The PDK used here is IHP SG13G2 with a modified .lib file: the timing, capacitance and power values were changed, while the .lef, .gds and wire RC files are unchanged. All results below are for the modified .lib, and differ from what the original PDK gives.

==> config.mk <==
export PLATFORM = ihp-sg13g2
export DESIGN_NAME = fpmul_writeback
export DESIGN_NICKNAME = d
export VERILOG_FILES = /design/src/rtl/fpmul_writeback.sv
export SDC_FILE = /design/constraint.sdc
export NUM_CORES = 2
export LEC_CHECK = 0
export BUFFER_PORTS_ARGS = -buffer_cell sg13g2_buf_4
export CORE_UTILIZATION = 54
export CTS_CLUSTER_SIZE = 6
export DETAILED_ROUTE_END_ITERATION = 8
export HOLD_SLACK_MARGIN = 0.15
export LIB_FILES = /design/modified/sg13g2_stdcell_typ_1p20V_25C.lib
export PLACE_DENSITY_LB_ADDON = 0.3
export SYNTH_ARGS = -nofsm -noshare
export SYNTH_HDL_FRONTEND = slang
export SYNTH_SLANG_ARGS = --single-unit
==> constraint.sdc <==
create_clock -name CLK -period 3.35 [get_ports CLK]
set_input_delay 0.1675 -clock CLK [delete_from_list [all_inputs] [get_ports CLK]]
set_output_delay 0.1675 -clock CLK [all_outputs]
set_load 0.005 [all_outputs]
==> src/rtl/fpmul_writeback.sv <==
// fpmul_writeback: merges SD and Q multiplier results into one ordered FIFO
// and presents them one at a time on a register-file write port.
module fpmul_writeback #(
  parameter int DEPTH = 8
) (
  input  logic           CLK,
  input  logic           RESET,
  input  logic           RDYSD,
  input  logic [3:0]     DSTSD,
  input  logic [63:0]    RSD,
  input  logic           SR,
  input  logic           ZEROSD,
  input  logic           SIGNSD,
  input  logic           INFSD,
  input  logic           NANSD,
  input  logic           RDYQ,
  input  logic [3:0]     DSTQ,
  input  logic [127:0]   RQ,
  input  logic           ZEROQ,
  input  logic           SIGNQ,
  input  logic           INFQ,
  input  logic           NANQ,
  output logic           WREQ,
  input  logic           WACK,
  output logic [3:0]     WDST,
  output logic [127:0]   WDATA,
  output logic [1:0]     WSIZE,
  output logic [3:0]     WFLAGS,
  output logic [3:0]     PEND,
  output logic           OVF
);
  localparam int AW = $clog2(DEPTH);
  localparam int CW = $clog2(DEPTH + 1);
  typedef struct packed {
    logic [127:0] data;
    logic [3:0]   dst;
    logic [1:0]   size;
    logic [3:0]   flags;
  } entry_t;
  entry_t mem_q [DEPTH];
  entry_t q_ent, sd_ent, out_q, out_d;
  logic [AW-1:0] wp_q, wp_d, rp_q, rp_d;
  logic [CW-1:0] cnt_q, cnt_d, free;
  logic wreq_q, wreq_d, ovf_q, ovf_d, acc_rq, acc_rsd, pop;
  assign q_ent  = {RQ, DSTQ, 2'b10, ZEROQ, SIGNQ, INFQ, NANQ};
  assign sd_ent = {64'd0, RSD, DSTSD, {1'b0, SR}, ZEROSD, SIGNSD, INFSD, NANSD};
  // Space is judged before this edge's pop; Q is older so it claims a slot first.
  always_comb begin
    free    = CW'(DEPTH) - cnt_q;
    acc_rq  = RDYQ && (free != '0);
    acc_rsd = RDYSD && (acc_rq ? (free >= CW'(2)) : (free != '0));
    pop     = (cnt_q != '0) && (!wreq_q || WACK);
    wp_d    = wp_q + AW'(acc_rq) + AW'(acc_rsd);
    rp_d    = rp_q + AW'(pop);
    cnt_d   = cnt_q + CW'(acc_rq) + CW'(acc_rsd) - CW'(pop);
    ovf_d   = ovf_q || (RDYQ && !acc_rq) || (RDYSD && !acc_rsd);
    out_d   = pop ? mem_q[rp_q] : out_q;
    wreq_d  = pop ? 1'b1 : (wreq_q && !WACK);
  end
  always_ff @(posedge CLK) begin
    if (acc_rq) mem_q[wp_q] <= q_ent;
    if (acc_rsd) mem_q[wp_q + AW'(acc_rq)] <= sd_ent;
  end
  always_ff @(posedge CLK or negedge RESET) begin
    if (!RESET) begin
      wp_q   <= '0;
      rp_q   <= '0;
      cnt_q  <= '0;
      ovf_q  <= 1'b0;
      wreq_q <= 1'b0;
      out_q  <= '0;
    end else begin
      wp_q   <= wp_d;
      rp_q   <= rp_d;
      cnt_q  <= cnt_d;
      ovf_q  <= ovf_d;
      wreq_q <= wreq_d;
      out_q  <= out_d;
    end
  end
  assign WREQ   = wreq_q;
  assign WDST   = out_q.dst;
  assign WDATA  = out_q.data;
  assign WSIZE  = out_q.size;
  assign WFLAGS = out_q.flags;
  assign PEND   = 4'(cnt_q);
  assign OVF    = ovf_q;
endmodule

==> ihp-sg13g2_excerpts/config.mk <==
# From ihp-sg13g2/config.mk (excerpt)
# A value set with ?= is a default, which the design's own settings replace.
export DONT_USE_CELLS += \
sg13g2_lgcp_1 \
sg13g2_sighold \
sg13g2_slgcp_1 \
sg13g2_dfrbp_2
export MIN_ROUTING_LAYER    ?= Metal2
export MAX_ROUTING_LAYER    ?= Metal5
==> ihp-sg13g2_excerpts/tech.lef <==
# From ihp-sg13g2/lef/sg13g2_tech.lef (excerpt)
LAYER Metal2
  TYPE ROUTING ;
  DIRECTION VERTICAL ;
  PITCH 0.48 ;
  WIDTH 0.20 ;
END Metal2
LAYER Metal3
  TYPE ROUTING ;
  DIRECTION HORIZONTAL ;
  PITCH 0.42 ;
  WIDTH 0.20 ;
END Metal3
LAYER Metal4
  TYPE ROUTING ;
  DIRECTION VERTICAL ;
  PITCH 0.48 ;
  WIDTH 0.20 ;
END Metal4
LAYER Metal5
  TYPE ROUTING ;
  DIRECTION HORIZONTAL ;
  PITCH 0.42 ;
  WIDTH 0.20 ;
END Metal5
# From ihp-sg13g2/lef/sg13g2_stdcell.lef (excerpt)
SITE CoreSite
  CLASS CORE ;
  SIZE 0.48 BY 3.78 ;
END CoreSite
==> ihp-sg13g2_excerpts/setRC.tcl <==
# From ihp-sg13g2/setRC.tcl (excerpt)
# Resistance in kohm and capacitance in pF, per um of wire. Final timing uses extracted values instead.
set_layer_rc -layer Metal2 -resistance 2.53519E-03 -capacitance 1.69121E-04
set_layer_rc -layer Metal3 -resistance 1.54329E-03 -capacitance 1.82832E-04
set_layer_rc -layer Metal4 -resistance 6.31424E-04 -capacitance 1.66454E-04
set_layer_rc -layer Metal5 -resistance 6.84051E-04 -capacitance 8.57431E-05
set_wire_rc -signal -resistance 2.07259E-03 -capacitance 1.73072E-04
set_wire_rc -clock -resistance 2.48603E-03 -capacitance 1.44812E-04
==> ihp-sg13g2_excerpts/modified/cells.lib <==
/* modified .lib: these are not the original PDK's values */
/* Excerpt of the modified library that the flow read. Cells: for some kinds of gate, the type with
   the most total area after synthesis. Some cells of the worst setup path after layout are
   included. Some of that path's arcs have their delay table, with only the index points near the
   path's slews and loads. Of an arc's conditions, only those that set its delay on the path are
   kept. Further tables are examples, with their first few index points only. Other cells,
   attributes and tables are omitted. */
/* /design/modified/sg13g2_stdcell_typ_1p20V_25C.lib (modified) */
library (sg13g2_stdcell_typ_1p20V_25C) {
  delay_model : table_lookup;
  capacitive_load_unit (1,pf);
  leakage_power_unit : "1pW";
  time_unit : "1ns";
  voltage_unit : "1V";
  nom_voltage : 1.2;
  power_lut_template (POWER_7x7ds1) {
    variable_1 : input_transition_time;
    variable_2 : total_output_net_capacitance;
  }
  lu_table_template (TIMING_DELAY_7x7ds1) {
    variable_1 : input_net_transition;
    variable_2 : total_output_net_capacitance;
  }
  power_lut_template (passive_POWER_7x1ds1) {
    variable_1 : input_transition_time;
  }
  cell (sg13g2_a21oi_2) {
    area : 14.5152;
    pin (Y) {
      direction : "output";
      function : "!((A1*A2)+B1)";
      timing () {
        related_pin : "A1";
        timing_sense : negative_unate;
        timing_type : combinational;
        cell_rise (TIMING_DELAY_7x7ds1) {
          index_1 ("0.174, 0.3294");
          index_2 ("0.078, 0.1296, 0.216");
          values ( \
            "0.363118, 0.528289, 0.80421", \
            "0.4224, 0.591197, 0.868144" \
          );
        }
      }
      timing () {
        related_pin : "A2";
        timing_sense : negative_unate;
        timing_type : combinational;
        cell_rise (TIMING_DELAY_7x7ds1) {
          index_1 ("0.0186, 0.0966");
          index_2 ("0.001, 0.0468, 0.078");
          values ( \
            "0.0560949, 0.204295, 0.303658", \
            "0.0864035, 0.240742, 0.340244" \
          );
        }
      }
    }
    pin (A1) {
      direction : "input";
      capacitance : 0.00639434;
    }
    pin (A2) {
      direction : "input";
      capacitance : 0.00668831;
    }
    pin (B1) {
      direction : "input";
      capacitance : 0.00620412;
    }
  }
  cell (sg13g2_a22oi_1) {
    area : 10.8486;
    cell_leakage_power : 359.66;
    pin (Y) {
      direction : "output";
      function : "!((A1*A2)+(B1*B2))";
    }
    pin (A1) {
      direction : "input";
      capacitance : 0.00341397;
    }
    pin (A2) {
      direction : "input";
      capacitance : 0.00340526;
    }
    pin (B1) {
      direction : "input";
      capacitance : 0.00334166;
    }
    pin (B2) {
      direction : "input";
      capacitance : 0.00331693;
    }
  }
  cell (sg13g2_and2_1) {
    area : 9.072;
    cell_leakage_power : 316.503;
    pin (X) {
      direction : "output";
      function : "(A*B)";
      timing () {
        related_pin : "A";
        timing_sense : positive_unate;
        timing_type : combinational;
        cell_rise (TIMING_DELAY_7x7ds1) {
          index_1 ("0.0186, 0.0966");
          index_2 ("0.001, 0.0234");
          values ( \
            "0.0676235, 0.137784", \
            "0.100457, 0.17161" \
          );
        }
      }
    }
    pin (A) {
      direction : "input";
      capacitance : 0.00310192;
    }
    pin (B) {
      direction : "input";
      capacitance : 0.00309407;
    }
  }
  cell (sg13g2_buf_1) {
    area : 7.2576;
    pin (X) {
      direction : "output";
      function : "A";
      timing () {
        related_pin : "A";
        timing_sense : positive_unate;
        timing_type : combinational;
        cell_rise (TIMING_DELAY_7x7ds1) {
          index_1 ("0.0966, 0.174, 0.3294, 0.6408, 1.263");
          index_2 ("0.0234, 0.039, 0.0648");
          values ( \
            "0.123859, 0.160086, 0.219693", \
            "0.141747, 0.177905, 0.237612", \
            "0.168244, 0.204334, 0.263772", \
            "0.206677, 0.242457, 0.301819", \
            "0.261593, 0.297308, 0.356196" \
          );
        }
      }
    }
    pin (A) {
      direction : "input";
      capacitance : 0.00289714;
    }
  }
  cell (sg13g2_buf_2) {
    area : 9.072;
    cell_leakage_power : 274.133;
    pin (X) {
      direction : "output";
      function : "A";
    }
    pin (A) {
      direction : "input";
      capacitance : 0.00335265;
    }
  }
  cell (sg13g2_dfrbpq_1) {
    area : 48.9888;
    cell_leakage_power : 750.459;
    pin (Q) {
      direction : "output";
      function : "IQ";
      timing () {
        related_pin : "CLK";
        timing_sense : non_unate;
        timing_type : rising_edge;
        cell_rise (TIMING_DELAY_7x7ds1) {
          index_1 ("0.0186, 0.0966");
          index_2 ("0.0234, 0.039, 0.0648, 0.108");
          values ( \
            "0.257005, 0.307252, 0.390621, 0.529289", \
            "0.301254, 0.351635, 0.434589, 0.57335" \
          );
        }
      }
    }
    pin (CLK) {
      direction : "input";
      capacitance : 0.00382216;
      internal_power () {
        rise_power (passive_POWER_7x1ds1) {
          index_1 ("0.0186, 0.0966, 0.174");
          values ( \
            "0.00817463, 0.00788877, 0.00790831" \
          );
        }
      }
    }
    pin (D) {
      direction : "input";
      capacitance : 0.00195908;
    }
    pin (RESET_B) {
      direction : "input";
      capacitance : 0.00701959;
    }
    ff (IQ,IQN) {
      clear : "RESET_B'";
      clocked_on : "CLK";
      next_state : "D";
    }
  }
  cell (sg13g2_inv_1) {
    area : 5.4432;
    cell_leakage_power : 90.7246;
    pin (Y) {
      direction : "output";
      function : "!(A)";
      timing () {
        related_pin : "A";
        timing_sense : negative_unate;
        timing_type : combinational;
        cell_rise (TIMING_DELAY_7x7ds1) {
          index_1 ("0.0186, 0.0966, 0.174");
          index_2 ("0.001, 0.0234, 0.039");
          values ( \
            "0.0217986, 0.0899907, 0.135825", \
            "0.0422234, 0.135022, 0.182683", \
            "0.0524269, 0.170692, 0.223911" \
          );
        }
      }
    }
    pin (A) {
      direction : "input";
      capacitance : 0.00367034;
    }
  }
  cell (sg13g2_mux4_1) {
    area : 38.1024;
    cell_leakage_power : 897.402;
    pin (X) {
      direction : "output";
      function : "(A0*(!S0*!S1))+(A1*(S0*!S1))+(A2*(!S0*S1))+(A3*(S0*S1))";
      timing () {
        related_pin : "A0";
        timing_sense : positive_unate;
        timing_type : combinational;
        cell_rise (TIMING_DELAY_7x7ds1) {
          index_1 ("0.0186, 0.0966, 0.174");
          index_2 ("0.001, 0.0234");
          values ( \
            "0.156742, 0.247579", \
            "0.194308, 0.2853", \
            "0.225723, 0.317796" \
          );
        }
      }
      internal_power () {
        related_pin : "S1";
        rise_power (POWER_7x7ds1) {
          index_1 ("0.0186, 0.0966");
          index_2 ("0.001, 0.0234");
          values ( \
            "0.00743647, 0.00773567", \
            "0.00772987, 0.00809227" \
          );
        }
      }
    }
    pin (A0) {
      direction : "input";
      capacitance : 0.00300499;
    }
    pin (A1) {
      direction : "input";
      capacitance : 0.00298052;
    }
    pin (A2) {
      direction : "input";
      capacitance : 0.00300353;
    }
    pin (A3) {
      direction : "input";
      capacitance : 0.00307023;
    }
    pin (S0) {
      direction : "input";
      capacitance : 0.00890868;
    }
    pin (S1) {
      direction : "input";
      capacitance : 0.00541949;
    }
  }
  cell (sg13g2_nand2_1) {
    area : 7.2576;
    cell_leakage_power : 108.869;
    pin (Y) {
      direction : "output";
      function : "!(A*B)";
      internal_power () {
        related_pin : "B";
        rise_power (POWER_7x7ds1) {
          index_1 ("0.0186, 0.0966, 0.174");
          index_2 ("0.001, 0.0234, 0.039");
          values ( \
            "0.00163043, 0.00175375, 0.00173312", \
            "0.00150292, 0.00163996, 0.00164431", \
            "0.00160016, 0.00158842, 0.00161944" \
          );
        }
      }
    }
    pin (A) {
      direction : "input";
      capacitance : 0.00274163;
    }
    pin (B) {
      direction : "input";
      capacitance : 0.00282921;
    }
  }
  cell (sg13g2_nand3_1) {
    area : 9.072;
    pin (Y) {
      direction : "output";
      function : "!(A*B*C)";
      timing () {
        related_pin : "B";
        timing_sense : negative_unate;
        timing_type : combinational;
        cell_fall (TIMING_DELAY_7x7ds1) {
          index_1 ("0.0966, 0.174, 0.3294");
          index_2 ("0.0234, 0.039");
          values ( \
            "0.227526, 0.322866", \
            "0.259703, 0.356707", \
            "0.314698, 0.419233" \
          );
        }
      }
    }
    pin (A) {
      direction : "input";
      capacitance : 0.00273578;
    }
    pin (B) {
      direction : "input";
      capacitance : 0.00285902;
    }
    pin (C) {
      direction : "input";
      capacitance : 0.00283021;
    }
  }
  cell (sg13g2_nor2b_1) {
    area : 9.072;
    cell_leakage_power : 278.752;
    pin (Y) {
      direction : "output";
      function : "!(A+!B_N)";
    }
    pin (A) {
      direction : "input";
      capacitance : 0.00344971;
    }
    pin (B_N) {
      direction : "input";
      capacitance : 0.0026738;
    }
  }
  cell (sg13g2_nor3_2) {
    area : 16.3296;
    pin (Y) {
      direction : "output";
      function : "!(A+B+C)";
      timing () {
        related_pin : "B";
        timing_sense : negative_unate;
        timing_type : combinational;
        cell_fall (TIMING_DELAY_7x7ds1) {
          index_1 ("0.174, 0.3294, 0.6408");
          index_2 ("0.001, 0.0468, 0.078");
          values ( \
            "0.0524344, 0.124506, 0.157779", \
            "0.0679088, 0.166142, 0.208433", \
            "0.0881581, 0.227104, 0.284831" \
          );
        }
      }
    }
    pin (A) {
      direction : "input";
      capacitance : 0.00679643;
    }
    pin (B) {
      direction : "input";
      capacitance : 0.00678712;
    }
    pin (C) {
      direction : "input";
      capacitance : 0.00657478;
    }
  }
  cell (sg13g2_o21ai_1) {
    area : 9.072;
    cell_leakage_power : 150.702;
    pin (Y) {
      direction : "output";
      function : "!((A1+A2)*B1)";
      timing () {
        related_pin : "B1";
        timing_sense : negative_unate;
        timing_type : combinational;
        when : "(!A1 * A2)";
        cell_rise (TIMING_DELAY_7x7ds1) {
          index_1 ("0.0186, 0.0966");
          index_2 ("0.001, 0.0234");
          values ( \
            "0.0233281, 0.0924381", \
            "0.0444929, 0.131058" \
          );
        }
      }
    }
    pin (A1) {
      direction : "input";
      capacitance : 0.00343898;
    }
    pin (A2) {
      direction : "input";
      capacitance : 0.00340741;
    }
    pin (B1) {
      direction : "input";
      capacitance : 0.00327382;
    }
  }
  cell (sg13g2_or2_2) {
    area : 10.8864;
    cell_leakage_power : 274.034;
    pin (X) {
      direction : "output";
      function : "(A+B)";
      timing () {
        related_pin : "A";
        timing_sense : positive_unate;
        timing_type : combinational;
        cell_rise (TIMING_DELAY_7x7ds1) {
          index_1 ("0.0186, 0.0966");
          index_2 ("0.001, 0.0468, 0.078");
          values ( \
            "0.0778956, 0.161679, 0.212754", \
            "0.126503, 0.211185, 0.26224" \
          );
        }
      }
    }
    pin (A) {
      direction : "input";
      capacitance : 0.00262802;
    }
    pin (B) {
      direction : "input";
      capacitance : 0.00244348;
    }
  }
  cell (sg13g2_tiehi) {
    area : 7.2576;
    cell_leakage_power : 69.6793;
    pin (L_HI) {
      direction : "output";
      function : "1";
    }
  }
  cell (sg13g2_xnor2_1) {
    area : 14.5152;
    cell_leakage_power : 483.022;
    pin (Y) {
      direction : "output";
      function : "!(A^B)";
      timing () {
        related_pin : "A";
        timing_sense : non_unate;
        timing_type : combinational;
        cell_rise (TIMING_DELAY_7x7ds1) {
          index_1 ("0.0186, 0.0966, 0.174");
          index_2 ("0.001, 0.0234");
          values ( \
            "0.0375333, 0.128626", \
            "0.0565371, 0.150822", \
            "0.0683426, 0.169993" \
          );
        }
      }
    }
    pin (A) {
      direction : "input";
      capacitance : 0.0053407;
    }
    pin (B) {
      direction : "input";
      capacitance : 0.00483389;
    }
  }
}
# results with the modified .lib
* After elaboration in Yosys (flattened, before gate mapping)
Memory sizes are Yosys's and may differ from the RTL's. A register that Yosys moved wholly into a read port is not among the register bits.
Index checks and enable logic that the tools add are counted.
** Storage, ports and cells
- RAM bits :: 1104
- Memories :: 1
- Bits of input ports :: 214
- Word-level logic and storage cells :: 36
- Flip-flop bits (word level) :: 12
** Cells by class
- Add/sub/neg operators :: 7
- Magnitude comparators :: 1
- Reduce and logical (&&, ||, !) cells :: 16
- Mux-type cells :: 6
** Memories
- mem_q :: words 8, width 138, rd ports 1, clocked after Yosys merged registers in 1, wr ports 2, RTL line 40 : entry_t mem_q [DEPTH];
** Operator list (number)
- $add A3 B1 Y3 :: 3
- $add A4 B1 Y4 :: 2
- $reduce_bool A4 Y1 :: 2
- $logic_and A1 B1 Y1 :: 6
- $mux W1 :: 6
- $logic_not A1 Y1 :: 5
- $ge A4 B2 Y1 const B :: 1
- $sub A4 B1 Y4 :: 1
- $sub A4 B4 Y4 const A :: 1
- $logic_or A1 B1 Y1 :: 3

* Depth between registers and ports, before layout
- Word-level depth :: 8
- Depth in mapped cells :: 13
- Gate-level depth less buffers :: 6

* Worst setup path before layout
Ideal clock, no wire load.
- Path type :: flip-flop to flip-flop
- From :: register cnt_q[2], in the netlist PEND[2]
- To :: memory mem_q[6][10] (netlist bit)
- Arrival time :: 1.329 ns
- Library setup time :: 0.141 ns
- Slack :: 1.880 ns
- Data required time :: 3.209 ns
- Stages on the path, launching flop included :: 13
- Clock period less this slack :: 1.470 ns
- Path through :: dfrbpq_1 > buf_16 > nor3_2 > buf_8 > a21oi_2 > buf_8 > mux2_2 > nor3_2 > buf_8 > or2_2 > buf_16 > buf_16 > o21ai_1
** RTL lines
- start, declared :: RTL line 43 : logic [CW-1:0] cnt_q, cnt_d, free;
- start signal, assigned :: RTL line 75 : cnt_q <= cnt_d;
- end, declared :: RTL line 40

* Use of the excerpt's cells after synthesis
** Cells by type
- dfrbpq_1 :: number 1254, total area 61432.0 um^2
- mux4_1 :: number 276, total area 10516.3 um^2
- nand2_1 :: number 1332, total area 9667.1 um^2
- o21ai_1 :: number 732, total area 6640.7 um^2
- a22oi_1 :: number 579, total area 6281.3 um^2
- buf_2 :: number 262, total area 2376.9 um^2
- inv_1 :: number 376, total area 2046.6 um^2
- buf_1 :: number 279, total area 2024.9 um^2
- nor2b_1 :: number 141, total area 1279.2 um^2
- xnor2_1 :: number 11, total area 159.7 um^2
- nand3_1 :: number 14, total area 127.0 um^2
- nor3_2 :: number 6, total area 98.0 um^2
- a21oi_2 :: number 4, total area 58.1 um^2
- or2_2 :: number 2, total area 21.8 um^2
- and2_1 :: number 2, total area 18.1 um^2
- tiehi :: number 1, total area 7.3 um^2
- other types (18) :: number 901, total area 10770.3 um^2
- total :: number 6172, total area 113525.1 um^2

* Worst setup path after layout, arc by arc
Extracted parasitics: loads include the wires, and delays are computed at the effective capacitance, not at the whole load.
** Start of the path
- Path type :: flip-flop to flip-flop
- Launch clock arrival :: 0.3715 ns
** Arcs
- dfrbpq_1 :: arc CLK -> Q, edges rise -> rise, input wire delay 0.0000 ns, slew at the input 0.0198 ns, output load 0.0466 pF, cell delay 0.3322 ns
- nor3_2 :: arc B -> Y, edges rise -> fall, input wire delay 0.0008 ns, slew at the input 0.2247 ns, output load 0.0392 pF, cell delay 0.1242 ns
- a21oi_2 :: arc A2 -> Y, edges fall -> rise, input wire delay 0.0006 ns, slew at the input 0.0902 ns, output load 0.0438 pF, cell delay 0.2272 ns
- buf_1 :: arc A -> X, edges rise -> rise, input wire delay 0.0009 ns, slew at the input 0.2225 ns, output load 0.0305 pF, cell delay 0.1663 ns
- nand3_1 :: arc B -> Y, edges rise -> fall, input wire delay 0.0002 ns, slew at the input 0.1087 ns, output load 0.0310 pF, cell delay 0.2791 ns
- a21oi_2 :: arc A1 -> Y, edges fall -> rise, input wire delay 0.0003 ns, slew at the input 0.2867 ns, output load 0.0978 pF, cell delay 0.4685 ns
- buf_1 :: arc A -> X, edges rise -> rise, input wire delay 0.0046 ns, slew at the input 0.4658 ns, output load 0.0385 pF, cell delay 0.2196 ns
- buf_1 :: arc A -> X, edges rise -> rise, input wire delay 0.0003 ns, slew at the input 0.1360 ns, output load 0.0413 pF, cell delay 0.1740 ns
- buf_1 :: arc A -> X, edges rise -> rise, input wire delay 0.0009 ns, slew at the input 0.1440 ns, output load 0.0310 pF, cell delay 0.1521 ns
- a22oi_1 :: arc B1 -> Y, edges rise -> fall, input wire delay 0.0004 ns, slew at the input 0.1099 ns, output load 0.0065 pF, cell delay 0.1037 ns
- o21ai_1 :: arc B1 -> Y, edges fall -> rise, input wire delay 0.0001 ns, slew at the input 0.0768 ns, output load 0.0043 pF, cell delay 0.0512 ns
- dlygate4sd3_1 :: arc A -> X, edges rise -> rise, input wire delay 0.0000 ns, slew at the input 0.0744 ns, output load 0.0034 pF, cell delay 0.3175 ns
** At the end point
- Arrival time :: 2.9960 ns
- Data required time :: 3.5878 ns
- Slack :: 0.5918 ns

# results with the modified .lib
==> results_dict.tcl <==
set metrics [dict create \
    ys_warn_count 1 \
    hold_viol 0 \
    avgSynthCellArea_um2 18.40 \
    vias_per_cell 6.365 \
    cts.clk_slew.worst_paths_ns 0.02 \
    yosysUniqueCellTypes 34 \
    worst-path-buf-inv 5 \
    vias 52450 \
    yosysMostFrequentCell "nand2_1" \
    synth_area_um2 113500 \
    cts_max_level 5 \
    period_needed_ns 2.758 \
    worst_ep_required_time_ns 3.59 \
    reg2reg_depth 11 \
    hold_class "primary input to asynchronous set/reset pin" \
    die_height_um 493.6 \
    startpoint_type "register" \
    gr-total-overflow 0 \
    r2r_end "mem_q[0][43]" \
    synth_top_cells_by_count "1332 x nand2_1, 1254 x dfrbpq_1, 732 x o21ai_1" \
    skew_ns 0.009981 \
    core-area_um2 207700 \
    grt_max_degree 17 \
    setup_viol_count_final 0 \
    max-clock-path-buffers 4 \
    synth_flop_cell "dfrbpq_1" \
    crit_chain "nor3_2 -> a21oi_2 -> buf_1 -> nand3_1 -> a21oi_2 -> buf_1 -> buf_1 -> buf_1 -> a22oi_1 -> o21ai_1 -> dlygate4sd3_1" \
    status "finished, violations left" \
    drt-initial-drc-count 3877 \
    setup.worst_path.end "mem_q[0][43]" \
    syn_inst 6172 \
    reg2reg_setup_slack_ns 0.59 \
    critPathSlowestCell "a21oi_2" \
    cp_num_cells 11 \
    violations "max-fanout violations" \
    p_int_mw 40.44 \
    cp.arrival_ns 3.00 \
    sw_frac_of_total_pct 31.86 \
    drtAntennaViolNets 0 \
    leakage_nw 7103 \
    min_period_over_period_pct 82.33 \
    slowest_delay_ns 0.47 \
    rsz0062_at_grt "false" \
    tns_ns 0 \
    clock_latency_ns 0.38 \
    crit_family "buffers and inverters" \
    io_buffers 357 \
    setup.worst_path.end_class "register" \
    synth.top_cells.by_area "dfrbpq_1 54%, mux4_1 9.3%, nand2_1 8.5%" \
    finalPower_mw 59.35 \
    cts_buffers 258 \
    max_freq_mhz 362.6 \
    power_density_nw_per_um2 421.3 \
    synth_top_area_share_pct 54.11 \
    seq_area_frac_synth_pct 54.11 \
    cts_tree "done" \
    path_max_fanout 8 \
    grt_pass1_wl_mm 403.7 \
    drive_above_1_share_pct 8.459 \
    tap_cells 0 \
    die_w_um 493.6 \
    cap_violations 0 \
    power_frac_clock_pct 27.5 \
    area_growth_pct 24.07 \
    die_area_um2 243600 \
    rows 120 \
    slew_headroom_pct 59.29 \
    cpMostUsedCell "buf_1" \
    ir_worst_vdd_v 0.04039 \
    layout.nets 8441 \
    placed_area_um2 123900 \
    postLayoutCellArea_um2 140900 \
    netSwitchingPower_mw 18.91 \
    ys_seq_elements 1254 \
    cts_sinks 1254 \
    critPathKind "register to register" \
    postCtsSetupBuffers 0 \
    drt-pass1-iter-count 5 \
    track_usage_pct 13.93 \
    combPwrFrac_pct 30.8 \
    grt_pass1_vias 52620 \
    root_buffer "buf_16" \
    antenna_found_initial 0 \
    tightest_slew_ns 1.021 \
    crit_path_start "PEND[1]" \
    pin_count 358 \
    gp_congestion 0.5422 \
    drv_fanout 1 \
    wl_per_cell_um 32.66 \
    worstReg2RegStart "PEND[1]" \
    start_util_pct 54.67 \
    routed_wl_mm 269.1 \
    hpwl_mm 200.0 \
    drc 0 \
    maxSlewViolCount 0 \
    n_antenna_cell 0 \
    pwr-share-seq_pct 41.6 \
    post-synth-top-area-cell "dfrbpq_1" \
]
==> how the worst min path moves through the flow <==
stage | endpoint | from | cells past startpoint
detailed placement | wp_q[1] | wp_q[1] | 1
finish | WDATA[117] | RESET | 2
global route | WDATA[117] | RESET | 2
global placement | wp_q[1] | wp_q[1] | 1
CTS | WDATA[117] | RESET | 2
floorplan | OVF | RESET | 0
==> cells by family (layout without fill, tap and decap cells) <==
family                    count (synthesis)  in the layout  share of synthesized area (%)
AOI/OAI and AO/OA                      1978           1978                          16.74
and+or+nand+nor                        1527           1527                          10.12
DFF                                    1254           1254                          54.11
buffers and inverters                  1121           2086                          9.554
muxes                                   279            279                          9.313
xor gates and xnor gates                 12             12                         0.1534
other                                     1           1104                       0.006393
==> registers in the layout, summed over array words and instances, names as in the netlist <==
signal and count:
mem_q 1104, WDATA 128, PEND 4, WDST 4, WFLAGS 4, rp_q 3, wp_q 3, WSIZE 2
OVF 1, WREQ 1
==> metrics by stage <==
| stage | cells | setup slack, ns | utilization, % | hold WS, ns |
|---|---|---|---|---|
| after floorplan | 7275 | 1.880 | - | 0.2800 |
| after global placement | 7683 | 1.030 | 59.63 | 0.3027 |
| after detailed placement | 7683 | 0.9246 | 59.63 | 0.3025 |
| after CTS | 8240 | 0.6749 | 67.82 | 0.1669 |
| after global routing | 8240 | 0.3997 | 67.82 | 0.1998 |
| final | 8240 | 0.5918 | 67.82 | 0.3082 |
==> cell usage in the layout (no fill, tap or decap), types with 40 or more instances in the layout <==
cell type | Yosys | final
buf_2 | 262 | 40
tiehi | 1 | 1104
a22oi_1 | 579 | 579
buf_1 | 279 | 750
buf_16 | 26 | 273
dfrbpq_1 | 1254 | 1254
dlygate4sd3_1 | 0 | 284
nand2_1 | 1332 | 1332
mux4_1 | 276 | 276
inv_1 | 376 | 376
nor2b_1 | 141 | 141
o21ai_1 | 732 | 732
a21oi_1 | 661 | 661
buf_4 | 108 | 360
==> worst reg2reg max path: stages (launching register included) <==
cell	delay, ns
dfrbpq_1	0.33
nor3_2	0.12
a21oi_2	0.23
buf_1	0.17
nand3_1	0.28
a21oi_2	0.47
buf_1	0.22
buf_1	0.17
buf_1	0.15
a22oi_1	0.10
o21ai_1	0.05
dlygate4sd3_1	0.32
==> metal layers <==
metal / global-route usage (%) / wire length [um]
Metal2: 34.03 / 134600
Metal3: 22.15 / 117900
Metal4: 0.6029 / 16110
Metal5: 0.02088 / 456
==> power by group through the flow <==
stage	logic [mW]	clock network, mW	registers (mW)
final	18.3	16.3	24.7
after detailed placement	17.2	0	24.7
after global placement	16.7	0	24.5
after floorplan	13.3	0	23.6
after global routing	19.9	16.9	25.1
after CTS	18.1	16.3	24.7
==> what timing repair did <==
action / in CTS / in global routing
hold buffers: 284 / 0
hold endpoints to repair: 1105 / 0
resized for setup: 0 / 0
==> area by class of cell <==
cell class / instances / area [um^2]
sequential: 1254 / 61430
timing repair buffer: 1437 / 15740
multi-input combinational: 3796 / 41260
fill: 9037 / 66840
tie: 1104 / 8012
clock buffer: 273 / 12380
inverter: 376 / 2047
No activity file was read; power rests on OpenSTA's default activity.
